--- config.mk ---
export PLATFORM = ihp-sg13g2
export DESIGN_NAME = alu_muldiv_unit
export DESIGN_NICKNAME = d
export VERILOG_FILES = /design/src/rtl/alu_muldiv_unit.sv
export SDC_FILE = /design/constraint.sdc
export NUM_CORES = 1
export LEC_CHECK = 0
export BUFFER_PORTS_ARGS = -buffer_cell sg13g2_buf_2
export CAP_MARGIN = 10
export CORE_MARGIN = 25
export CORE_UTILIZATION = 61
export DETAILED_ROUTE_END_ITERATION = 10
export PLACE_DENSITY = 0.81
export SYNTH_ARGS = -nofsm -noshare
export SYNTH_HDL_FRONTEND = slang
export SYNTH_SLANG_ARGS = --single-unit
--- constraint.sdc ---
create_clock -name clk -period 5.8 [get_ports clk]
set_input_delay 0.58 -clock clk [delete_from_list [all_inputs] [get_ports clk]]
set_output_delay 0.58 -clock clk [all_outputs]
set_load 0.01 [all_outputs]
--- src/rtl/alu_muldiv_unit.sv ---
// Execute-stage ALU with iterative multiply/divide and HI/LO.
// Single-cycle ops issue back-to-back; mul/div hold in_ready low.
module alu_muldiv_unit #(
  parameter int WIDTH = 32,
  parameter int CNT_W = $clog2(WIDTH)
) (
  input  logic             clk,
  input  logic             rst_n,
  input  logic             in_valid,
  output logic             in_ready,
  input  logic [1:0]       ALUOp,
  input  logic [5:0]       FuncCode,
  input  logic [WIDTH-1:0] A,
  input  logic [WIDTH-1:0] B,
  output logic             out_valid,
  output logic [WIDTH-1:0] Result,
  output logic             Zero,
  output logic             Err,
  output logic [WIDTH-1:0] HI,
  output logic [WIDTH-1:0] LO
);

  typedef enum logic [1:0] {
    IDLE, MUL, DIV, FIX
  } state_t;

  state_t             state, state_n;
  logic [CNT_W-1:0]   cnt;
  logic [2*WIDTH-1:0] prod;
  logic [WIDTH-1:0]   opb;
  logic               sa, sb, dz, div_q;

  logic [WIDTH-1:0]   alu_res;
  logic               illegal, is_mul, is_div, sgn;
  logic               a_neg, b_neg;
  logic [WIDTH-1:0]   a_mag, b_mag;
  logic [WIDTH:0]     mul_sum, div_diff;
  logic [WIDTH-1:0]   q, r, hi_n, lo_n;
  logic               accept;

  assign in_ready = (state == IDLE);
  assign accept   = in_valid && in_ready;

  // Decode ALUOp/FuncCode and compute single-cycle results
  always_comb begin
    alu_res = '0;
    illegal = 1'b0;
    is_mul  = 1'b0;
    is_div  = 1'b0;
    sgn     = 1'b0;
    unique case (1'b1)
      (ALUOp == 2'b00): alu_res = A + B;
      (ALUOp == 2'b01): alu_res = A - B;
      (ALUOp == 2'b10): begin
        case (FuncCode)
          6'h20: alu_res = A + B;
          6'h22: alu_res = A - B;
          6'h24: alu_res = A & B;
          6'h25: alu_res = A | B;
          6'h27: alu_res = ~(A | B);
          6'h2A: alu_res = ($signed(A) < $signed(B))
                           ? {{(WIDTH-1){1'b0}}, 1'b1}
                           : '0;
          6'h10: alu_res = HI;
          6'h12: alu_res = LO;
          6'h18: begin is_mul = 1'b1; sgn = 1'b1; end
          6'h19: is_mul = 1'b1;
          6'h1A: begin is_div = 1'b1; sgn = 1'b1; end
          6'h1B: is_div = 1'b1;
          default: illegal = 1'b1;
        endcase
      end
      default: illegal = 1'b1;
    endcase
  end

  assign a_neg = sgn & A[WIDTH-1];
  assign b_neg = sgn & B[WIDTH-1];
  assign a_mag = a_neg ? -A : A;
  assign b_mag = b_neg ? -B : B;

  assign mul_sum = {1'b0, prod[2*WIDTH-1:WIDTH]}
                 + {1'b0, (prod[0] ? opb : {WIDTH{1'b0}})};
  assign div_diff = prod[2*WIDTH-1:WIDTH-1] - {1'b0, opb};

  assign q = prod[WIDTH-1:0];
  assign r = prod[2*WIDTH-1:WIDTH];

  // Sign fix-up of the unsigned product / quotient / remainder
  always_comb begin
    hi_n = r;
    lo_n = q;
    if (div_q) begin
      lo_n = dz ? '1 : ((sa ^ sb) ? -q : q);
      hi_n = sa ? -r : r;
    end else if (sa ^ sb) begin
      {hi_n, lo_n} = -prod;
    end
  end

  // State register
  always_ff @(posedge clk or negedge rst_n) begin
    if (!rst_n) state <= IDLE;
    else        state <= state_n;
  end

  // Next-state logic
  always_comb begin
    state_n = state;
    unique case (state)
      IDLE: begin
        if (accept && is_mul) state_n = MUL;
        if (accept && is_div) state_n = DIV;
      end
      MUL, DIV: if (cnt == '0) state_n = FIX;
      FIX:      state_n = IDLE;
      default:  state_n = IDLE;
    endcase
  end

  // Datapath, result and HI/LO registers
  always_ff @(posedge clk or negedge rst_n) begin
    if (!rst_n) begin
      out_valid <= 1'b0;
      Result    <= '0;
      Zero      <= 1'b0;
      Err       <= 1'b0;
      HI        <= '0;
      LO        <= '0;
      cnt       <= '0;
      prod      <= '0;
      opb       <= '0;
      sa        <= 1'b0;
      sb        <= 1'b0;
      dz        <= 1'b0;
      div_q     <= 1'b0;
    end else begin
      out_valid <= 1'b0;
      unique case (state)
        IDLE: begin
          if (accept && (is_mul || is_div)) begin
            prod  <= {{WIDTH{1'b0}}, a_mag};
            opb   <= b_mag;
            sa    <= a_neg;
            sb    <= b_neg;
            dz    <= (B == '0);
            div_q <= is_div;
            cnt   <= CNT_W'(WIDTH - 1);
          end else if (accept) begin
            Result    <= alu_res;
            Zero      <= (alu_res == '0);
            Err       <= illegal;
            out_valid <= 1'b1;
          end
        end
        MUL: begin
          prod <= {mul_sum, prod[WIDTH-1:1]};
          cnt  <= cnt - CNT_W'(1);
        end
        DIV: begin
          if (!div_diff[WIDTH])
            prod <= {div_diff[WIDTH-1:0],
                     prod[WIDTH-2:0], 1'b1};
          else
            prod <= {prod[2*WIDTH-2:0], 1'b0};
          cnt <= cnt - CNT_W'(1);
        end
        FIX: begin
          HI        <= hi_n;
          LO        <= lo_n;
          Result    <= lo_n;
          Zero      <= (lo_n == '0);
          Err       <= div_q & dz;
          out_valid <= 1'b1;
        end
        default: ;
      endcase
    end
  end

endmodule

==> flow_summary.ini, run 1 <==
[logic_synthesis]
synth.yosys.warnings = 1
synth.area.top_cells = dfrbpq_1, xnor2_1, o21ai_1, buf_1, a21oi_1
synth.most_common_cell = buf_1
synthFlopType = dfrbpq_1
synth_seq_cells = 206
syn_avg_cell_area_sq_um = 12.08
synth_area_leader_cell = dfrbpq_1
synthCells = 3314
yosysUniqueCellTypes = 36
synth_top_area_frac = 0.2521
synth_fp_nets = 3389
syn_area_sq_mm = 0.04003
ys_top_cells_by_count = buf_1, o21ai_1, nand2_1
seq_area_frac_synth = 0.2521

[drt]
dr_wl_metal3_um = 48800
dr.pass1.iters = 6
drc = 0
drt-metal2-wl_um = 48270
routed_via_density = 7.429
wl_um = 109800
postRouteAntennaNets = 0
num_vias = 25410
first_iter_violations = 2985
metal4_wirelength_um = 12320
wl_per_cell_um = 32.10

[timing]
whs_ns = 0.2890
timing.fmax_mhz = 249.2
fin_tns_setup_ns = 0
fin_skew_ns = 0.02347
drv_slew = 0
period_needed_ns = 4.013
relSlewSlack = 0.6757
rsz0062_at_grt = false
setup_viol = 0
finalCritPeriodShare = 0.6919
drv_fanout = 0
hold_viol_final = 0
tightest_slew_ns = 0.8132

[floorplan]
rows = 67
dieArea_sq_mm = 0.09374
die_x_um = 306.2
tapCellCount = 0
initial_core_util = 0.6190
io-pin-count = 175
core-area_sq_mm = 0.06467
die_h_um = 306.2

[worst_setup_path]
cp-start-kind = register
end_kind = register
crit_fanout = 8
critPathKind = reg2reg
cp.arrival_ns = 4.19
cp.required_ns = 5.97
cp-startpoint = opb[0]$_DFFE_PN0P_
r2r-start = opb[0]$_DFFE_PN0P_

[clock_network]
h-tree-depth = 2
insertion_delay_ns = 0.32
clk_pin_slew_ns = 0.03
cts_setup_buffers = 0
cts_buffer_depth = 3
cts_made_buffers = 31
cts_tree = built
cts_resized = 0
cts-root-buf = buf_8
hold_buffers = 0
cts_sinks = 206

[power]
power.density_mw_per_mm2 = 165.4
ir_drop_mv = 6.076
cellLeakagePower_uw = 1.631

[flow_run]
cap_violations = 0

[min_path]
min_path_type = reg2reg
hold_start = opb[21]$_DFFE_PN0P_

[grt]
antenna_found_initial = 0
grt_pass1_vias = 23110
grt_pass1_wl_um = 165300
grt_overflow = 0
grt_max_degree = 9
grt_use_total = 0.1484

[cells_and_area]
area_growth_pct = 4.700
nets = 3494
drive_gt1_frac = 0.06520
diodes = 0

[placed_design]
numPortBuffers = 174
gp_congestion = 0.5473
dp_hpwl_um = 90790

[status]
status = finished clean
cells by family after synthesis:
kind of cell	count (synthesis)	synth area share
compound gates	886	0.2285
xor+xnor	269	0.09755
simple gates	1330	0.2932
flops	206	0.2521
buf+inv	575	0.1069
mux	48	0.02176
area by class of cell:
class / count / area, sq um
Inverter: 136 / 740.3
Sequential cell: 206 / 10090
Multi-Input combinational cell: 2533 / 25660
Timing Repair Buffer: 511 / 4024
Fill cell: 3435 / 22760
Clock inverter: 1 / 7.258
Clock buffer: 33 / 1388
routing by layer:
metal / global-route usage / part of all wire / vias up
Metal3: 0.2350 / 0.44 / 1879
Metal2: 0.3567 / 0.44 / 11670
Metal5: 0 / 0.0036 / -
Metal4: 0.01541 / 0.11 / 55
Metal1: - / - / 11800
worst paths after layout:
check / to / slack, ns / cells past startpoint
min in group asynchronous: HI[28]$_DFFE_PN0P_ / 0.51 / 1
max in group asynchronous: prod[11]$_DFFE_PN0P_ / 3.75 / 7
worst max-delay path: prod[37]$_DFFE_PN0P_ / 1.79 / 20
worst max register to register: prod[37]$_DFFE_PN0P_ / 1.79 / 20
worst min-delay path: opb[21]$_DFFE_PN0P_ / 0.29 / 2
worst min register to register: opb[21]$_DFFE_PN0P_ / 0.29 / 2
report_power, final:
part / total (uW) / switching (uW) / internal, uW
registers: 2890 / 364 / 2530
clock network: 1200 / 441 / 761
logic: 2840 / 1790 / 1050
total: 6930 / 2590 / 4340
state kept, by name (all words and copies together), names as in the netlist:
register,flops
Err,1
HI,32
LO,32
Result,32
Zero,1
cnt,5
div_q,1
dz,1
opb,32
out_valid,1
prod,64
sa,1
sb,1
state,2
through the flow:
stage / setup WS, ns / area, sq um / std cells / utilization / power [uW]
3_3_place_gp: 1.909 / 40520 / 3386 / 0.6265 / 5546
4_1_cts: 1.835 / 41910 / 3420 / 0.6481 / 6846
5_1_grt: 1.361 / 41910 / 3420 / 0.6481 / 7266
2_1_floorplan: 2.575 / 40030 / 3314 / - / 4838
6_report: 1.787 / 41910 / 3420 / 0.6481 / 6932
3_5_place_dp: 1.770 / 40520 / 3386 / 0.6265 / 5646
cell usage in the layout, fill, tap and decap left out, drive strengths merged, types with 42 or more instances in the layout:
master / instances
nand2: 323
or2: 42
nand3: 127
xnor2: 206
nor2: 321
xor2: 63
dfrbpq: 206
inv: 137
o21ai: 324
a22oi: 84
nand4: 77
nor3: 93
mux2: 48
buf: 544
a221oi: 126
and2: 60
nor2b: 62
nor4: 46
a21oi: 278
nand2b: 67
a21o: 74
worst max-delay path, cell delays in order (launching register included):
cell and delay (ns):
dfrbpq_1 0.23, nor2b_2 0.18, a221oi_1 0.12, or3_1 0.20
a22oi_1 0.14, nand4_1 0.36, nand4_1 0.24, a22oi_1 0.17
a221oi_1 0.21, nor3_2 0.11, a21oi_2 0.13, nor4_1 0.11
or4_1 0.28, nor4_1 0.23, or4_1 0.26, buf_1 0.18
buf_1 0.16, buf_1 0.16, buf_1 0.18, or4_1 0.13
nand4_1 0.10
Note: power is estimated with default switching activity, not from simulation.
==> run 2: changes to the inputs <==
==> constraint.sdc (replaced) <==
create_clock -name clk -period 3.7 [get_ports clk]
set_input_delay 0.37 -clock clk [delete_from_list [all_inputs] [get_ports clk]]
set_output_delay 0.37 -clock clk [all_outputs]
set_load 0.01 [all_outputs]
==> run 2 against run 1 <==
Compared with the run above:
- non-clock buffer count grew 36
- clock skew down 0.0048 ns
- sequential power grew 57%
- final area is 0.85% higher
- register-to-register slack got worse by 1.5 ns
- setup slack worse by 1.5 ns
- core utilization is 0.55 points higher
- routed wire length grew 0.67%
- worst hold slack about the same
- clock-buffer cell count unchanged
- first-iteration DRC count fell by 6.8%
- die area is the same
- largest cell class unchanged
- largest power group is now combinational logic
- highest routed layer unchanged
==> flow_summary.ini, run 2 (synthesis results as in run 1) <==
[status]
status = finished clean

[floorplan]
core-area_sq_mm = 0.06467
die_h_um = 306.2
rows = 67
initial_core_util = 0.6190
dieArea_sq_mm = 0.09374
die_x_um = 306.2
io-pin-count = 175
tapCellCount = 0

[drt]
wl_um = 110500
num_vias = 25710
postRouteAntennaNets = 0
first_iter_violations = 2781
routed_via_density = 7.440
drc = 0
wl_per_cell_um = 31.98
dr.pass1.iters = 5

[timing]
relSlewSlack = 0.7799
period_needed_ns = 3.438
fin_tns_setup_ns = 0
setup_viol = 0
drv_fanout = 0
fin_skew_ns = 0.01869
hold_viol_final = 0
finalCritPeriodShare = 0.9293
tightest_slew_ns = 0.5518
timing.fmax_mhz = 290.8
drv_slew = 0

[clock_network]
h-tree-depth = 2
cts_buffer_depth = 3
cts_made_buffers = 31
hold_buffers = 0
clk_pin_slew_ns = 0.03
cts_sinks = 206
cts-root-buf = buf_8
insertion_delay_ns = 0.32
cts_tree = built

[grt]
grt_pass1_wl_um = 164800
grt_pass1_vias = 23170
antenna_found_initial = 0
grt_use_total = 0.1485
grt_max_degree = 9
grt_overflow = 0

[cells_and_area]
post-route-util = 0.6536
largest_reg_flops = 64
layout_commonest_cell = buf_1
regMostFlops = prod
drive_gt1_frac = 0.07089
final_cells = 3456
nets = 3530
diodes = 0
area_growth_pct = 5.593
fill_cells = 3402
layout_common_cells = buf_1, o21ai_1, nand2_1, nor2_1, a21oi_1

[worst_setup_path]
crit_fanout = 8
r2r-end = prod[62]$_DFFE_PN0P_
rr_worst_depth = 18
cp-start-kind = register
cp.required_ns = 3.88
critPathKind = reg2reg
cp.arrival_ns = 3.62
end_kind = register
rrSetupSlack_ns = 0.26
r2r-start = prod[0]$_DFFE_PN0P_

[min_path]
min_path_type = reg2reg
min_to = cnt[4]$_DFFE_PN0P_
hold_start = cnt[4]$_DFFE_PN0P_
holdPathStages = 1

[placed_design]
numPortBuffers = 174
dp_hpwl_um = 90980
gp_congestion = 0.5471
placedCellCount = 3408

[flow_run]
cap_violations = 0

[power]
power.density_mw_per_mm2 = 259.2
cellLeakagePower_uw = 1.617
ir_drop_mv = 8.209
==> run 2: how the worst max path moves through the flow <==
stage | depth (start not counted) | startpoint | to
2_1_floorplan | 19 | A[13] | Zero$_DFFE_PN0P_
3_3_place_gp | 18 | B[0] | Zero$_DFFE_PN0P_
3_5_place_dp | 18 | B[0] | Zero$_DFFE_PN0P_
4_1_cts | 18 | prod[36]$_DFFE_PN0P_ | prod[34]$_DFFE_PN0P_
5_1_grt | 19 | opb[1]$_DFFE_PN0P_ | prod[33]$_DFFE_PN0P_
6_report | 18 | prod[0]$_DFFE_PN0P_ | prod[62]$_DFFE_PN0P_
==> run 2: repair_timing <==
action / CTS / global route
resized for setup: 0 / 10
setup buffers: 0 / 14
endpoints found under the setup margin: 0 / 32
==> run 2: through the flow <==
stage / total power (uW) / cell area [sq um] / hold slack (ns) / setup WS, ns
global route: 11480 / 42270 / 0.2941 / -0.009830
CTS: 10760 / 42090 / 0.2850 / 0.04941
floorplan: 7584 / 40030 / 0.2627 / 0.6849
finish: 10960 / 42270 / 0.2891 / 0.2617
detailed placement: 8880 / 40690 / 0.2832 / -0.07295
global placement: 8719 / 40690 / 0.2753 / 0.03005
==> run 2: cell type report <==
type,instances,area [sq um],area share
Clock inverter,1,7.258,0.0001717
Clock buffer,33,1388,0.03284
Timing Repair Buffer,547,4320,0.1022
Inverter,136,740.3,0.01751
Sequential cell,206,10090,0.2387
Multi-Input combinational cell,2533,25720,0.6085
==> run 2: per-layer routing <==
metal / GRT usage / vias to the layer above / wire length [um]
Metal4: 0.01504 / 55 / 13320
Metal5: 0 / - / 300
Metal1: - / 11860 / -
Metal2: 0.3607 / 11890 / 48150
Metal3: 0.2325 / 1911 / 48740
==> run 2: power breakdown <==
part	internal [uW]	switching [uW]
registers	3970	561
logic	1700	2840
clock network	1190	688
total	6860	4090
==> run 2: worst max-delay path, cell delays in order (launching register included) <==
cell	delay (ns)
dfrbpq_1	0.20
buf_1	0.19
buf_1	0.22
nand2_1	0.17
xnor2_1	0.18
nand3_1	0.18
nand3b_1	0.17
nor4_1	0.32
nor4_1	0.19
o21ai_1	0.17
nand4_1	0.27
a22oi_1	0.17
o21ai_1	0.10
and2_1	0.10
o21ai_1	0.17
xnor2_1	0.13
and2_1	0.09
a221oi_1	0.16
nand3_1	0.12
==> run 3: changes to the inputs <==
==> constraint.sdc (replaced) <==
create_clock -name clk -period 4.1 [get_ports clk]
set_input_delay 0.41 -clock clk [delete_from_list [all_inputs] [get_ports clk]]
set_output_delay 0.41 -clock clk [all_outputs]
set_load 0.01 [all_outputs]
==> run 3 against run 2 <==
Compared with the run above:
- clock skew about the same
- combinational power shrank 9.7%
- core utilization shrank 0.40 points
- flip-flop and latch count is the same
- cell count is 0.69% lower
- clock power fell by 9%
- setup slack gained 0.042 ns
- routed wire length increased by 0.30%
- die area unchanged
- total power down 9.7%
- register-to-register slack improved by 0.04 ns
- critical path type unchanged
- largest power group unchanged
==> flow_summary.ini, run 3 (synthesis results as in run 1) <==
[timing]
drv_fanout = 0
tightest_slew_ns = 0.7917
rsz0062_at_grt = false
hold_viol_final = 0
finalCritPeriodShare = 0.9260
period_needed_ns = 3.797
setup_viol = 0
fin_tns_setup_ns = 0
relSlewSlack = 0.6843
fin_skew_ns = 0.01912
drv_slew = 0
setup_slack_ns = 0.3032
timing.fmax_mhz = 263.4

[clock_network]
cts-root-buf = buf_8
cts_buffer_depth = 3
cts_tree = built
hold_buffers = 0
clk_pin_slew_ns = 0.03
h-tree-depth = 2
cts_sinks = 206
cts_made_buffers = 31
insertion_delay_ns = 0.33

[floorplan]
tapCellCount = 0
io-pin-count = 175
initial_core_util = 0.6190
dieArea_sq_mm = 0.09374
die_h_um = 306.2
core-area_sq_mm = 0.06467
die_x_um = 306.2
rows = 67

[drt]
routed_via_density = 7.459
postRouteAntennaNets = 0
wl_per_cell_um = 32.30
wl_um = 110800
num_vias = 25600
metal4_wirelength_um = 12470
dr.pass1.iters = 5
drt-metal2-wl_um = 49310
first_iter_violations = 2949
dr_wl_metal3_um = 48760
drc = 0

[worst_setup_path]
cp.required_ns = 4.29
rr_worst_depth = 19
cp-start-kind = register
rrSetupSlack_ns = 0.30
cpPeakStageDelay_ns = 0.38
r2r-start = prod[49]$_DFFE_PN0P_
critPathKind = reg2reg
crit_fanout = 8
end_kind = register
cp_slowest_cell = or4_1
r2r-end = prod[41]$_DFFE_PN0P_
path_cells = buf_1, nor2b_1, or4_1, or4_1, nor2_1, nor2b_1, nand4_1, a22oi_1, a221oi_1, nor3_2, a21oi_2, nor4_1, or4_1, nor4_1, or4_1, buf_1, buf_1, or4_1, nand4_1
crit_path_frequent_cell = or4_1
cp.arrival_ns = 3.99

[power]
p_total_uw = 9893
power_frac_seq = 0.412
p_int_uw = 6165
power.density_mw_per_mm2 = 235.5
sw_frac_of_total = 0.3767
power.switching_uw = 3726
ir_drop_mv = 16.96
power_frac_clock = 0.172
comb_power_share = 0.416
cellLeakagePower_uw = 1.623

[min_path]
min_to = HI[28]$_DFFE_PN0P_
hold_start = HI[28]$_DFFE_PN0P_
holdPathStages = 2
min_path_type = reg2reg

[status]
status = finished clean

[grt]
grt_pass1_vias = 23180
grt_max_degree = 9
grt_overflow = 0
grt_pass1_wl_um = 166000
grt_use_total = 0.1494
antenna_found_initial = 0

[cells_and_area]
layout_commonest_cell = buf_1
final_cells = 3432
drive_gt1_frac = 0.06643
fill_cells = 3441
diodes = 0
regMostFlops = prod
area_growth_pct = 4.940
nets = 3506
post-route-util = 0.6496
largest_reg_flops = 64
layout_common_cells = buf_1, o21ai_1, nand2_1, nor2_1, a21oi_1

[placed_design]
numPortBuffers = 174
dp_hpwl_um = 91660
dp_slack_ns = 0.3026
placedCellCount = 3396
gp_congestion = 0.5710

[flow_run]
cap_violations = 0
==> run 3: worst max-delay path by stage <==
| stage | startpoint | endpoint | slack (ns) | cells after the start |
|---|---|---|---|---|
| after global routing | opb[0]$_DFFE_PN0P_ | prod[41]$_DFFE_PN0P_ | 0.06 | 18 |
| final | prod[49]$_DFFE_PN0P_ | prod[41]$_DFFE_PN0P_ | 0.30 | 19 |
| after floorplan | A[13] | Zero$_DFFE_PN0P_ | 1.04 | 19 |
| after CTS | prod[36]$_DFFE_PN0P_ | prod[41]$_DFFE_PN0P_ | 0.32 | 18 |
| after detailed placement | A[0] | Zero$_DFFE_PN0P_ | 0.30 | 19 |
| after global placement | A[0] | Zero$_DFFE_PN0P_ | 0.40 | 19 |
==> run 3: per-stage QoR <==
stage | hold slack [ns] | area (sq um)
after floorplan | 0.2627 | 40030
after global placement | 0.2790 | 40590
after detailed placement | 0.2975 | 40600
after CTS | 0.3053 | 41990
after global routing | 0.3132 | 42010
final | 0.3025 | 42010
==> run 3: cell type report <==
class / instances / area [sq um] / area share
Multi-Input combinational cell: 2533 / 25660 / 0.6109
Clock buffer: 33 / 1388 / 0.03304
Sequential cell: 206 / 10090 / 0.2402
Timing Repair Buffer: 523 / 4121 / 0.09809
Clock inverter: 1 / 7.258 / 0.0001728
Inverter: 136 / 740.3 / 0.01762
==> run 3: power by group through the flow <==
stage / Sequential (uW) / Combinational (uW) / Clock [uW]
6_report: 4070 / 4110 / 1710
3_5_place_dp: 4080 / 3970 / 0
4_1_cts: 4060 / 4000 / 1690
3_3_place_gp: 4060 / 3820 / 0
2_1_floorplan: 3830 / 3020 / 0
5_1_grt: 4130 / 4450 / 1770
==> run 3: critical path: cells and delay by family, from the launching register on <==
kind                   cells  cell delay, ns
AND/OR/NAND/NOR           13            2.50
AO/OA/AOI/OAI              3            0.50
flip-flops                 1            0.22
buffers and inverters      3            0.45
==> run 3: layer usage <==
layer	up-vias	track usage	share of wire
Metal1	11820	-	-
Metal2	11840	0.3618	0.44
Metal3	1885	0.2338	0.44
Metal4	48	0.01677	0.11
Metal5	-	0	0.0028
==> run 3: timing repair <==
| action | in CTS | in global routing |
|---|---|---|
| endpoints found under the setup margin | 0 | 5 |
| resized for setup | 0 | 0 |
| setup buffers | 0 | 2 |
